--- src/rtl/imem_pkg.sv ---
// Shared definitions for the instruction-memory port arbiter.
// Contents:
//   - default address, data and stall-counter widths
//   - port index encoding (PORT0 / PORT1)
//   - saturation value of a default-width stall counter
package imem_pkg;

  localparam int unsigned AW_DEF = 6;
  localparam int unsigned DW_DEF = 32;
  localparam int unsigned CW_DEF = 16;

  typedef enum logic {
    PORT0 = 1'b0,
    PORT1 = 1'b1
  } port_e;

  localparam logic [CW_DEF-1:0] STALL_SAT_DEF = {CW_DEF{1'b1}};

endpackage

--- src/rtl/imem_port_arbiter_rr_arb2.sv ---
// rr_arb2: two-way round-robin arbiter.
// Ports:
//   clk_i  - clock, rising edge
//   rst_i  - asynchronous active-high reset
//   req_i  - request vector, bit n = port n
//   gnt_o  - grant vector, one-hot or zero, combinational from req_i
//            and the last-grant pointer
// The last-grant pointer resets to PORT1 so port 0 wins the first
// contended cycle.
module rr_arb2
  import imem_pkg::*;
(
  input  logic       clk_i,
  input  logic       rst_i,
  input  logic [1:0] req_i,
  output logic [1:0] gnt_o
);

  port_e lg_q, lg_d;

  always_comb begin
    gnt_o = 2'b00;
    lg_d  = lg_q;
    // Grants are suppressed while reset is held so nothing is captured
    // at an edge that lands inside the reset window.
    if (!rst_i) begin
      unique case (req_i)
        2'b01:   gnt_o = 2'b01;
        2'b10:   gnt_o = 2'b10;
        2'b11:   gnt_o = (lg_q == PORT1) ? 2'b01 : 2'b10;
        default: gnt_o = 2'b00;
      endcase
    end
    if (gnt_o[0]) begin
      lg_d = PORT0;
    end else if (gnt_o[1]) begin
      lg_d = PORT1;
    end
  end

  always_ff @(posedge clk_i or posedge rst_i) begin
    if (rst_i) begin
      lg_q <= PORT1;
    end else begin
      lg_q <= lg_d;
    end
  end

endmodule

--- src/rtl/imem_port_arbiter.sv ---
// imem_port_arbiter: shares one asynchronous-read instruction memory port
// between two fetch requesters.
// Ports:
//   clk_i, rst_i           - clock (rising edge), async active-high reset
//   req0_i/addr0_i         - port 0 request and word address
//   gnt0_o                 - port 0 granted this cycle (combinational)
//   rvalid0_o/rdata0_o     - port 0 response, one cycle after the grant
//   req1_i .. rdata1_o     - same for port 1
//   mem_a_o                - address to memory (0 when idle)
//   mem_rd_i               - memory read data, valid in the same cycle
//   stall0_o, stall1_o     - saturating count of requested-but-not-granted
//                            cycles per port
module imem_port_arbiter
  import imem_pkg::*;
#(
  parameter int unsigned AW = AW_DEF,
  parameter int unsigned DW = DW_DEF,
  parameter int unsigned CW = CW_DEF
) (
  input  logic          clk_i,
  input  logic          rst_i,
  input  logic          req0_i,
  input  logic [AW-1:0] addr0_i,
  output logic          gnt0_o,
  output logic          rvalid0_o,
  output logic [DW-1:0] rdata0_o,
  input  logic          req1_i,
  input  logic [AW-1:0] addr1_i,
  output logic          gnt1_o,
  output logic          rvalid1_o,
  output logic [DW-1:0] rdata1_o,
  output logic [AW-1:0] mem_a_o,
  input  logic [DW-1:0] mem_rd_i,
  output logic [CW-1:0] stall0_o,
  output logic [CW-1:0] stall1_o
);

  localparam logic [CW-1:0] STALL_SAT = {CW{1'b1}};
  localparam logic [CW-1:0] STALL_ONE = {{(CW-1){1'b0}}, 1'b1};

  logic [1:0]    gnt;
  logic          rvalid0_q, rvalid0_d, rvalid1_q, rvalid1_d;
  logic [DW-1:0] rdata0_q, rdata0_d, rdata1_q, rdata1_d;
  logic [CW-1:0] stall0_q, stall0_d, stall1_q, stall1_d;

  rr_arb2 u_rr_arb2 (
    .clk_i (clk_i),
    .rst_i (rst_i),
    .req_i ({req1_i, req0_i}),
    .gnt_o (gnt)
  );

  assign gnt0_o = gnt[PORT0];
  assign gnt1_o = gnt[PORT1];

  always_comb begin
    mem_a_o = '0;
    if (gnt[PORT0]) begin
      mem_a_o = addr0_i;
    end else if (gnt[PORT1]) begin
      mem_a_o = addr1_i;
    end
  end

  always_comb begin
    rvalid0_d = gnt[PORT0];
    rvalid1_d = gnt[PORT1];
    rdata0_d  = gnt[PORT0] ? mem_rd_i : rdata0_q;
    rdata1_d  = gnt[PORT1] ? mem_rd_i : rdata1_q;
    stall0_d  = stall0_q;
    stall1_d  = stall1_q;
    if (req0_i && !gnt[PORT0] && (stall0_q != STALL_SAT)) begin
      stall0_d = stall0_q + STALL_ONE;
    end
    if (req1_i && !gnt[PORT1] && (stall1_q != STALL_SAT)) begin
      stall1_d = stall1_q + STALL_ONE;
    end
  end

  always_ff @(posedge clk_i or posedge rst_i) begin
    if (rst_i) begin
      rvalid0_q <= 1'b0;
      rvalid1_q <= 1'b0;
      rdata0_q  <= '0;
      rdata1_q  <= '0;
      stall0_q  <= '0;
      stall1_q  <= '0;
    end else begin
      rvalid0_q <= rvalid0_d;
      rvalid1_q <= rvalid1_d;
      rdata0_q  <= rdata0_d;
      rdata1_q  <= rdata1_d;
      stall0_q  <= stall0_d;
      stall1_q  <= stall1_d;
    end
  end

  assign rvalid0_o = rvalid0_q;
  assign rvalid1_o = rvalid1_q;
  assign rdata0_o  = rdata0_q;
  assign rdata1_o  = rdata1_q;
  assign stall0_o  = stall0_q;
  assign stall1_o  = stall1_q;

endmodule

--- config.mk ---
export PLATFORM = asap7
export DESIGN_NAME = imem_port_arbiter
export DESIGN_NICKNAME = d
export VERILOG_FILES = /design/src/rtl/imem_pkg.sv /design/src/rtl/imem_port_arbiter_rr_arb2.sv /design/src/rtl/imem_port_arbiter.sv
export SDC_FILE = /design/constraint.sdc
export NUM_CORES = 1
export LEC_CHECK = 0
export BUFFER_PORTS_ARGS = -buffer_cell BUFx2_ASAP7_75t_R
export CAP_MARGIN = 0
export CORE_ASPECT_RATIO = 0.9
export CORE_MARGIN = 2
export CORE_UTILIZATION = 33
export CORNER = BC
export CTS_BUF_LIST = BUFx8_ASAP7_75t_R BUFx16f_ASAP7_75t_R
export DETAILED_ROUTE_END_ITERATION = 8
export HOLD_SLACK_MARGIN = 12.0
export SLEW_MARGIN = 20
export SYNTH_ARGS = -nofsm -noshare
export SYNTH_HDL_FRONTEND = slang
export SYNTH_SLANG_ARGS = --single-unit
--- constraint.sdc ---
# times in ps, capacitances in fF
create_clock -name clk_i -period 1350 [get_ports clk_i]
set_input_delay 202.5 -clock clk_i [delete_from_list [all_inputs] [get_ports clk_i]]
set_output_delay 202.5 -clock clk_i [all_outputs]
set_load 5 [all_outputs]
# --- Word level (Yosys, flattened, before mapping) ---
# Index checks and enable logic that the tools add are counted.
# Widths: inputs -> output; s select.
classes:
  n_addsub: 2
  n_eq_ne: 5
  mux: 7
  reduce_logical: 7
op_table:
  columns: ["cell", "count"]
  rows:
  - ["$add 16x1->16 const B", 2]
  - ["$ne 16x16->1 const B", 2]
  - ["$mux 6", 2]
  - ["$pmux 2 s3", 1]
  - ["$eq 2x2->1 const B", 2]
  - ["$logic_and 1x1->1", 4]
  - ["$mux 2", 2]
  - ["$eq 2x1->1 const B", 1]
  - ["$logic_not 1->1", 2]
  - ["$mux 1", 2]
  - ["$reduce_bool 2->1", 1]
totals:
  register_bits: 99
  inputBits: 48
  output_inout_bits: 106

# --- Depth between registers and ports, before layout ---
# Gate-level depths: netlist (run 1).
logic_depth:
  ltp_word: 6
  depth_mapped: 8

# --- Modules after synthesis ---
# From an unflattened synthesis (run 1), not the netlist that was laid out.
unflattened:
  cells_unflattened: 489
  area_unflattened_um2: 69.051
by_module_without_submodules:
  columns: ["mod", "n_inst", "cells_each", "area_each_um2", "seq_area_each_um2"]
  rows:
  - ["imem_port_arbiter", 1, 479, 67.943, 37.150]
  - ["rr_arb2", 1, 10, 1.108, 0.379]

# --- Worst setup path before layout (run 1) ---
# No wires, ideal clock.
synth_timing:
  kind: "input to output"
  startpoint: "input port rst_i"
  endpoint: "output port mem_a_o[0]"
  t_arrival_ps: 535.2
  required_time_ps: 1147.5
  slack_ps: 612.3
  path_stages: 6
  path_buffers: 1
  path_cell_list: "INVx1 > NAND2x1 > AO21x1 > INVx1 > BUFx2 > AO22x1"
synth_via:
  elab_chain_len: 3
synth_lines:
  columns: ["element", "line_no", "rtl"]
  rows:
  - ["from (decl)", "imem_port_arbiter.sv:21", "input logic rst_i,"]
  - ["$mux 2 (*)", "imem_port_arbiter_rr_arb2.sv:26", "if (!rst_i) begin"]
  - ["$mux 6", "imem_port_arbiter.sv:60", "end else if (gnt[PORT1]) begin"]
  - ["$mux 6 (*)", "imem_port_arbiter.sv:58", "if (gnt[PORT0]) begin"]
  - ["to (decl)", "imem_port_arbiter.sv:32", "output logic [AW-1:0] mem_a_o,"]
# Mark *: on every way between the ends. The rest lies on a longest branch, timed or not.

# --- Worst setup path after layout (run 1) ---
layout_timing:
  startpoint: "input port rst_i"
  endpoint: "output port mem_a_o[5]"
# Same word-level chain as after synthesis.

==> out/results.txt, run 1 <==
DR iter-0 viols = 126
setup_tns = 0 ps
Initial Util = 0.3399
Max Cap Viol = 0
Worst Path Arrival = 580 ps
final instance area = 86.69 um2
total CTS buffers = 9
share of layout cells above drive strength 1 = 0.4780
Worst Skew = 3.190 ps
fin nets = 748
Critical Path Fanout Max = 51
Worst path max stage delay = 121 ps
final worst path period share = 0.5795
CTS Sinks = 99
status = finished clean
#FFs+latches synth = 99
clk buf depth = 2
DP Area = 84.62 um2
Worst setup SP type = primary input
Synth cell types = 27
WP data required = 1148 ps
Overflow after GRT = 0
wire length per cell = 2.061 um
Hold WC Path Type = reg -> reg
Mean Syn Cell Area = 0.1487 um2
num ports = 154
Slew @ Worst Pin = 222.2 ps
Syn Std Cell Area = 67.51 um2
die area = 335.1 um2
Mapped Cells = 454
cell mode on critical path = BUFx2
Setup CP Type = in -> out
Syn. warnings = 1
most frequent cells in the layout = 153 x BUFx2, 105 x INVx1, 99 x DFFASRHQNx1, 99 x TIEHIx1, 66 x OA21x2
H-tree depth = 3
hold buffers post-CTS = 0
final WL = 1651 um
Gates resized, CTS repair = 0
Buffers on Ports = 153
Skew-Pair Late Insertion Delay = 43 ps
DRC viols = 0
sequential area share after synthesis = 0.5559
Vias/cell = 5.968
crit path time final = 782.4 ps
CTS root buffer = BUFx8
CTS tree = done
die height = 17.57 um
CP Cell Sequence = BUFx2, INVx2, NAND2x1, AO21x1, INVx1, AO22x1, BUFx2
Pre-antenna DRT Iters = 3
crit path max-delay cell type = INVx1
dpl hpwl = 1259 um
count of pins over their slew limit = 0
width of the die = 19.08 um
Max VDD drop = 1.174 mV
RSZ-0062 raised after global routing = no
vias in the first global route = 4536
final setup vio count = 0
core footprint = 198.6 um2
Worst-path clk slew = 14 ps
P&R area growth vs syn = 28.42%
area of the multi-input gates = 24.01 um2
Max Freq = 1278 MHz
Antenna diodes = 0
register area = 37.53 um2
largest net degree at the start of global routing = 52
Slew HR = 0.3055
Fin. Hold Viols = 0
GP Congestion = 0.5407
Post-DRT Antenna Nets = 0
CP Capture Type = output port
most common cell after layout, fill and taps aside = BUFx2
Filler Cells Inserted = 1034
vias = 4780
FP Rows = 49
first-pass GRT wire length = 2488 um
P_leak = 44.00 nW
Pwr Density = 4289 mW/mm2
GRT Total Usage = 0.05906
final core occ = 0.4365
Setup Buffers After CTS = 0
==> critical path: cells and delay by family <==
kind                   cells  cell delay (ps)
AOI/OAI and AO/OA          2              125
buffers and inverters      4              201
and+or+nand+nor            1               30
==> state kept, by name, indices dropped and copies added (netlist names) <==
| name | cells |
|---|---|
| stall0_o | 16 |
| rdata1_o | 32 |
| u_rr_arb2.lg_q | 1 |
| rvalid1_o | 1 |
| rdata0_o | 32 |
| stall1_o | 16 |
| rvalid0_o | 1 |
==> per-stage QoR <==
stage / setup WS (ps) / power, W / hold slack [ps] / std cells
floorplan: 612.3 / 0.0002622 / 37.71 / 552
global placement: 558.1 / 0.0003017 / 39.53 / 787
detailed placement: 553.0 / 0.0003027 / 39.73 / 787
CTS: 552.9 / 0.0003759 / 39.98 / 801
global route: 534.5 / 0.0003846 / 40.61 / 801
finish: 567.7 / 0.0003719 / 39.67 / 801
==> final timing paths <==
check / start / endpoint / slack [ps] / cells after the start
max: rst_i / mem_a_o[5] / 568 / 7
min: stall1_o[15] / stall1_o[15] / 40 / 1
max reg2reg: u_rr_arb2.lg_q / rdata1_o[13] / 974 / 6
min reg2reg: stall1_o[15] / stall1_o[15] / 40 / 1
max in group asynchronous: rst_i / u_rr_arb2.lg_q / 994 / 3
min in group asynchronous: rst_i / stall1_o[3] / 193 / 2
==> report_power, final <==
group | internal (W) | switching (W)
Clock | 0.0000352 | 0.0000382
Combinational | 0.0000655 | 0.0000865
Sequential | 0.000132 | 0.0000145
==> area by class of cell <==
class	instances	area share
clock buffer	10	0.02018
clock inverter	4	0.003700
inverter	106	0.05365
multi-input combinational	231	0.2770
sequential	99	0.4329
tap	98	0.03296
tie	99	0.04995
timing repair buffer	154	0.1297
==> Yosys cell counts <==
library cell | number | share of area
INVx1 | 106 | 0.069
DFFASRHQNx1 | 99 | 0.56
OA21x2 | 66 | 0.10
OR2x2 | 65 | 0.084
XNOR2x2 | 20 | 0.048
BUFx2 | 14 | 0.015
OR4x1 | 12 | 0.018
NOR2x1 | 7 | 0.0091
OR3x2 | 7 | 0.011
AO22x1 | 6 | 0.012
OAI21x1 | 6 | 0.010
OR3x1 | 6 | 0.0078
AND2x2 | 5 | 0.0065
AND4x1 | 5 | 0.0076
AO21x1 | 5 | 0.0065
NAND2x1 | 4 | 0.0052
AND3x1 | 3 | 0.0039
AOI21x1 | 3 | 0.0052
BUFx3 | 3 | 0.0039
OR5x1 | 3 | 0.0052
OR4x2 | 2 | 0.0035
XNOR2x1 | 2 | 0.0052
AND5x1 | 1 | 0.0017
NOR3x1 | 1 | 0.0024
OR3x4 | 1 | 0.0019
OR5x2 | 1 | 0.0019
TIEHIx1 | 1 | 0.00065
==> routing by layer <==
layer / up-vias / GRT usage / wire length (um)
M3: 287 / 0.1077 / 707
M6: 0 / 0 / 0
M1: 1792 / - / -
M7: - / 0 / 0
M2: 2623 / 0.1273 / 658
M5: 2 / 0.01987 / 90
M4: 76 / 0.03651 / 195
==> logic make-up (layout without fill, tap and decap cells) <==
| logic type | Yosys count | after routing | synth area share |
|---|---|---|---|
| XOR/XNOR | 22 | 22 | 0.05270 |
| AO/OA/AOI/OAI | 86 | 86 | 0.1335 |
| buffers and inverters | 123 | 274 | 0.08769 |
| flip-flops | 99 | 99 | 0.5559 |
| other | 1 | 99 | 0.0006479 |
| AND/OR/NAND/NOR | 123 | 123 | 0.1695 |
(Power assumes the default switching activity.)
==> inputs of run 2 (changes only) <==
==> constraint.sdc (replaced) <==
# times in ps, capacitances in fF
create_clock -name clk_i -period 780 [get_ports clk_i]
set_input_delay 117 -clock clk_i [delete_from_list [all_inputs] [get_ports clk_i]]
set_output_delay 117 -clock clk_i [all_outputs]
set_load 5 [all_outputs]
==> run 2 against run 1 <==
Net effect:
- design area increased by 0.87%
- combinational power increased by 73%
- setup slack got worse by 410 ps
- utilization increased by 0.38 points
- via count about the same
- clock power increased by 90%
- final cell count increased by 0.25%
- clock skew decreased by 0.45 ps
- sequential power increased by 73%
- power increased by 76%
- hold slack got worse by 0.12 ps
==> out/results.txt, run 2 (synthesis results as in run 1) <==
Initial Util = 0.3399 (unchanged)
Slew HR = 0.2948 (was 0.3055)
Hold WC Path Type = reg -> reg (unchanged)
Worst Skew = 2.741 ps (was 3.190 ps)
Post-DRT Antenna Nets = 0 (unchanged)
internal cell power = 0.0004065 W (was 0.0002326 W)
sw power = 0.0002489 W (was 0.0001392 W)
Fin. Hold Viols = 0 (unchanged)
cell mode on critical path = BUFx2 (unchanged)
Setup Buffers After CTS = 0 (unchanged)
most frequent cells in the layout = 153 x BUFx2, 105 x INVx1, 99 x DFFASRHQNx1, 99 x TIEHIx1, 66 x OA21x2 (unchanged)
hold buffers post-CTS = 0 (unchanged)
Worst setup startpoint = rst_i (unchanged)
DRC viols = 0 (unchanged)
Gates resized, CTS repair = 0 (unchanged)
crit path to = mem_a_o[2] (was mem_a_o[5])
clock power share = 0.212 (was 0.197)
setup_tns = 0 ps (unchanged)
P_leak = 44.30 nW (was 44.00 nW)
WP data required = 663 ps (was 1148 ps)
CP Capture Type = output port (unchanged)
total CTS buffers = 9 (unchanged)
crit path max-delay cell type = INVx1 (unchanged)
Worst setup SP type = primary input (unchanged)
CTS Sinks = 99 (unchanged)
Switching Fraction = 0.3798 (was 0.3743)
Worst Path Arrival = 507 ps (was 580 ps)
pre-CTS setup slack = 149.4 ps (was 553.0 ps)
P&R area growth vs syn = 29.55% (was 28.42%)
status = finished clean (unchanged)
sequential share of power = 0.387 (was 0.394)
GRT Total Usage = 0.05838 (was 0.05906)
dpl hpwl = 1231 um (was 1259 um)
final worst slack = 156.1 ps (was 567.7 ps)
Pre-antenna DRT Iters = 2 (was 3)
Setup CP Type = in -> out (unchanged)
RR Endpoint = rdata1_o[17] (was rdata1_o[13])
final setup vio count = 0 (unchanged)
first-pass GRT wire length = 2478 um (was 2488 um)
combinational power share = 0.401 (was 0.409)
Max Cap Viol = 0 (unchanged)
width of the die = 19.08 um (unchanged)
final worst path period share = 0.7998
RSZ-0062 raised after global routing = no (unchanged)
die height = 17.57 um (unchanged)
worst r2r path cells = 6 (unchanged)
CTS tree = done (unchanged)
Worst path max stage delay = 125 ps (was 121 ps)
Worst-path clk slew = 15 ps (was 14 ps)
Antenna diodes = 0 (unchanged)
count of pins over their slew limit = 0 (unchanged)
vias in the first global route = 4497 (was 4536)
CP Cell Sequence = BUFx2, INVx2, NAND2x1, AO21x1, INVx1, AO22x1, BUFx2 (unchanged)
core footprint = 198.6 um2 (unchanged)
largest net degree at the start of global routing = 53 (was 52)
num ports = 154 (unchanged)
crit path time final = 623.9 ps
Buffers on Ports = 153 (unchanged)
Max VDD drop = 1.663 mV (was 1.174 mV)
Skew-Pair Late Insertion Delay = 43 ps (about the same)
vias = 4776 (was 4780)
GP Congestion = 0.5387 (was 0.5407)
R2R setup slack = 397 ps (was 974 ps)
DR iter-0 viols = 100 (was 126)
wire length per cell = 2.020 um (was 2.061 um)
Filler Cells Inserted = 1033 (was 1034)
Vias/cell = 5.948 (was 5.968)
clk buf depth = 2 (unchanged)
die area = 335.1 um2 (unchanged)
Max Freq = 1603 MHz
FP Rows = 49 (unchanged)
Overflow after GRT = 0 (unchanged)
most common cell after layout, fill and taps aside = BUFx2 (unchanged)
final WL = 1622 um (was 1651 um)
reg2reg start = u_rr_arb2.lg_q (unchanged)
share of layout cells above drive strength 1 = 0.4794 (was 0.4780)
fin nets = 748 (unchanged)
Critical Path Fanout Max = 52 (was 51)
Slew @ Worst Pin = 225.6 ps (was 222.2 ps)
H-tree depth = 3 (unchanged)
CTS root buffer = BUFx8 (unchanged)
Pwr Density = 7494 mW/mm2 (was 4289 mW/mm2)
## run 2: cell types whose count changed in the layout (fill, tap and decap cells not counted), sizes merged
cell	delta
CKINVDC	+2
## run 2: final cells by class
class	count	area, um2	area share
Timing Repair Buffer	154	11.24	0.1285
Inverter	106	4.651	0.05318
Sequential cell	99	37.53	0.4291
Clock inverter	6	1.079	0.01234
Tie cell	99	4.330	0.04952
Tap cell	98	2.858	0.03268
Clock buffer	10	1.750	0.02001
Multi-Input combinational cell	231	24.01	0.2746
## run 2: power by group through the flow
stage	registers (W)	logic, W	clock network (W)
finish	0.000253	0.000263	0.000139
global route	0.000256	0.000276	0.000148
CTS	0.000254	0.000267	0.000142
detailed placement	0.000258	0.000266	0
global placement	0.000257	0.000265	0
floorplan	0.000256	0.000198	0
## run 2: worst max-delay path, delay by kind of cell
kind / cells / cell delay (ps)
simple gates: 1 / 30
buf+inv: 4 / 210
compound gates: 2 / 123
## run 2: metal layers
layer | wire (um) | vias to the layer above | track usage
M1 | - | 1794 | -
M2 | 667 | 2614 | 0.1330
M3 | 704 | 297 | 0.1060
M4 | 182 | 69 | 0.03245
M5 | 68 | 2 | 0.01587
M6 | 0 | 0 | 0
M7 | 0 | - | 0
## run 2: worst min-delay path by stage
stage                 startpoint           end  slack [ps]  cells past startpoint
global placement    stall0_o[15]  stall0_o[15]          40                      1
floorplan           stall1_o[15]  stall1_o[15]          38                      1
CTS                 stall0_o[15]  stall0_o[15]          40                      1
global route        stall0_o[15]  stall0_o[15]          41                      1
detailed placement  stall0_o[15]  stall0_o[15]          40                      1
finish              stall0_o[15]  stall0_o[15]          40                      1
## run 2: through the flow
step / total power [W] / util / area, um2 / hold WS (ps) / std cells
after floorplan: 0.0004538 / - / 71.79 / 37.71 / 552
after global placement: 0.0005219 / 0.4261 / 84.62 / 39.64 / 787
after detailed placement: 0.0005234 / 0.4261 / 84.62 / 39.74 / 787
after CTS: 0.0006623 / 0.4403 / 87.45 / 39.94 / 803
after global routing: 0.0006794 / 0.4403 / 87.45 / 41.13 / 803
final: 0.0006554 / 0.4403 / 87.45 / 39.55 / 803
==> inputs of run 3 (changes only) <==
--- a/config.mk
+++ b/config.mk
@@ -5,6 +5,7 @@
 export SDC_FILE = /design/constraint.sdc
 export NUM_CORES = 1
 export LEC_CHECK = 0
+export ABC_AREA = 1
 export BUFFER_PORTS_ARGS = -buffer_cell BUFx2_ASAP7_75t_R
 export CAP_MARGIN = 0
 export CORE_ASPECT_RATIO = 0.9
==> constraint.sdc (replaced) <==
# times in ps, capacitances in fF
create_clock -name clk_i -period 640 [get_ports clk_i]
set_input_delay 96 -clock clk_i [delete_from_list [all_inputs] [get_ports clk_i]]
set_output_delay 96 -clock clk_i [all_outputs]
set_load 5 [all_outputs]
==> run 3 against run 2 <==
Net effect:
- design area grew 10%
- register-to-register slack is essentially flat
- synthesized cell count grew 22%
- critical path type unchanged
- critical endpoint is now mem_a_o[0]
==> out/results.txt, run 3 <==
status = finished clean (unchanged)
WP data required = 544 ps (was 663 ps)
P&R area growth vs syn = 26.56% (was 29.55%)
H-tree depth = 3 (unchanged)
final WL = 1737 um (was 1622 um)
clk buf depth = 2 (unchanged)
cell mode on critical path = BUFx2 (unchanged)
pre-CTS setup slack = 266.2 ps (was 149.4 ps)
width of the die = 20.00 um (was 19.08 um)
setup_tns = 0 ps (unchanged)
Buffers on Ports = 153 (unchanged)
final worst slack = 271.8 ps (was 156.1 ps)
first-pass GRT wire length = 2716 um (was 2478 um)
GP Congestion = 0.5602 (was 0.5387)
die height = 18.40 um (was 17.57 um)
Worst Path Arrival = 272 ps (was 507 ps)
Worst path max stage delay = 59 ps (was 125 ps)
total CTS buffers = 9 (unchanged)
most common cell after layout, fill and taps aside = BUFx2 (unchanged)
Critical Path Fanout Max = 39 (was 52)
largest net degree at the start of global routing = 65 (was 53)
vias in the first global route = 4819 (was 4497)
Worst Skew = 3.841 ps (was 2.741 ps)
RSZ-0062 raised after global routing = no (unchanged)
most frequent cells in the layout = 153 x BUFx2, 114 x NOR2x1, 113 x INVx1 (was 153 x BUFx2, 105 x INVx1, 99 x DFFASRHQNx1, 99 x TIEHIx1, 66 x OA21x2)
Mean Syn Cell Area = 0.1377 um2 (was 0.1487 um2)
Antenna diodes = 0 (unchanged)
num ports = 154 (unchanged)
CTS Sinks = 99 (unchanged)
Slew HR = 0.5852 (was 0.2948)
hold buffers post-CTS = 0 (unchanged)
Area contributors post-synth = DFFASRHQNx1 49%, NOR2x1 13%, AO21x1 7.4%, INVx1 6.4%, NAND2x1 5.9% (was DFFASRHQNx1 56%, OA21x2 10%, OR2x2 8.4%, INVx1 6.9%, XNOR2x2 4.8%)
CTS tree = done (unchanged)
Gates resized, CTS repair = 0 (unchanged)
Yosys top cell area share = 0.4937 (was 0.5559)
CTS root buffer = BUFx8 (unchanged)
Synth cell types = 25 (was 27)
vias = 5140 (was 4776)
Post-synth top flop = DFFASRHQNx1 (unchanged)
Pwr Density = 9037 mW/mm2 (was 7494 mW/mm2)
Overflow after GRT = 0 (unchanged)
register area = 37.53 um2 (unchanged)
crit path time final = 368.2 ps
fin nets = 846 (was 748)
Worst setup SP type = primary input (unchanged)
GRT Total Usage = 0.05754 (was 0.05838)
DRC viols = 0 (unchanged)
most common cell in the netlist = NOR2x1 (was INVx1)
final core occ = 0.4302 (was 0.4403)
Max VDD drop = 2.990 mV (was 1.663 mV)
dpl hpwl = 1368 um (was 1231 um)
sequential area share after synthesis = 0.4937 (was 0.5559)
DR iter-0 viols = 133 (was 100)
FFs w/ async S/R, synth = 1.000 (unchanged)
core footprint = 223.7 um2 (was 198.6 um2)
area of the multi-input gates = 31.57 um2 (was 24.01 um2)
Max Freq = 2716 MHz
die area = 367.9 um2 (was 335.1 um2)
crit path max-delay cell type = AND3x2 (was INVx1)
final worst path period share = 0.5753
Initial Util = 0.3399 (about the same)
Max Cap Viol = 0 (unchanged)
final setup vio count = 0 (unchanged)
Hold WC Path Type = reg -> reg (unchanged)
Slew @ Worst Pin = 132.7 ps (was 225.6 ps)
Setup CP Type = in -> out (unchanged)
Post-DRT Antenna Nets = 0 (unchanged)
P_leak = 42.02 nW (was 44.30 nW)
count of pins over their slew limit = 0 (unchanged)
biggest area consumer among synthesized cells = DFFASRHQNx1 (unchanged)
wire length per cell = 1.915 um (was 2.020 um)
share of layout cells above drive strength 1 = 0.2640 (was 0.4794)
Synth top cells by count = 114 x NOR2x1, 112 x INVx1, 99 x DFFASRHQNx1 (was 106 x INVx1, 99 x DFFASRHQNx1, 66 x OA21x2)
Mapped Cells = 552 (was 454)
Syn Std Cell Area = 76.02 um2 (was 67.51 um2)
Worst-path clk slew = 16 ps (was 15 ps)
Pre-antenna DRT Iters = 2 (unchanged)
CP Cell Sequence = BUFx2, INVx2, AND3x2, AO22x1, BUFx2 (was BUFx2, INVx2, NAND2x1, AO21x1, INVx1, AO22x1, BUFx2)
#FFs+latches synth = 99 (unchanged)
CP Capture Type = output port (unchanged)
Setup Buffers After CTS = 0 (unchanged)
Skew-Pair Late Insertion Delay = 44 ps (was 43 ps)
Syn. warnings = 1 (unchanged)
Vias/cell = 5.667 (was 5.948)
Hold WS = 42.86 ps (was 39.55 ps)
FP Rows = 52 (was 49)
Filler Cells Inserted = 1234 (was 1033)
Fin. Hold Viols = 0 (unchanged)
==> run 3: changes by cell type after synthesis, moves of 17 or more <==
cell	change
NAND2x1	+47
NOR2x1	+107
XNOR2x2	-20
OAI21x1	+17
XOR2x2	+20
OR2x2	-65
AO21x1	+59
OA21x2	-63
==> run 3: power by group <==
group | total [W] | internal, W | switching, W | leakage [nW]
sequential | 0.000329 | 0.000270 | 0.0000588 | 11.2
combinational | 0.000375 | 0.000144 | 0.000230 | 28.9
clock | 0.000166 | 0.0000727 | 0.0000934 | 1.92
==> run 3: kinds of logic (layout without fill, tap and decap cells) <==
family                    after synthesis  count (layout)  share of synthesized area
DFF                                    99              99                     0.4937
other                                   1              99                  0.0005754
AOI/OAI and AO/OA                     105             105                     0.1371
and+or+nand+nor                       192             192                     0.2355
xor gates and xnor gates               20              20                    0.04219
buffers and inverters                 135             288                    0.09091
==> run 3: worst max-delay path: cells and delay by family <==
kind	cells	cell delay, ps
compound gates	1	29
simple gates	1	59
buf+inv	3	81
==> run 3: layout make-up <==
class                      count  share of cell area
clock buffer                   9             0.01637
clock inverter                 7             0.01394
inverter                     115             0.05334
multi-input combinational    317              0.3281
sequential                    99              0.3901
tap                          104             0.03152
tie                           99             0.04501
timing repair buffer         157              0.1217
==> run 3: path summary, 6_finish.rpt <==
path | from | to | slack (ps) | depth (start not counted)
max | rst_i | mem_a_o[0] | 272 | 5
min | stall0_o[15] | stall0_o[15] | 43 | 1
max reg2reg | u_rr_arb2.lg_q | rdata1_o[24] | 397 | 6
min reg2reg | stall0_o[15] | stall0_o[15] | 43 | 1
max in group asynchronous | rst_i | u_rr_arb2.lg_q | 462 | 3
min in group asynchronous | rst_i | rdata1_o[31] | 83 | 2
==> run 3: routing by layer <==
layer / wire length [um] / global-route usage / part of all wire / up-vias
M1: - / - / - / 2044
M2: 686 / 0.1233 / 0.39 / 2756
M3: 801 / 0.1097 / 0.46 / 250
M4: 155 / 0.02997 / 0.089 / 90
M5: 93 / 0.01949 / 0.054 / 0
M6: 0 / 0 / 0 / 0
M7: 0 / 0 / 0 / -
==> run 3: metrics by stage <==
| step | area (um2) | total power (W) | instances |
|---|---|---|---|
| 6_report | 96.21 | 0.0008695 | 907 |
| 5_1_grt | 96.21 | 0.0009034 | 907 |
| 4_1_cts | 96.21 | 0.0008813 | 907 |
| 3_5_place_dp | 93.30 | 0.0007135 | 891 |
| 3_3_place_gp | 93.06 | 0.0007113 | 890 |
| 2_1_floorplan | 80.31 | 0.0006185 | 650 |
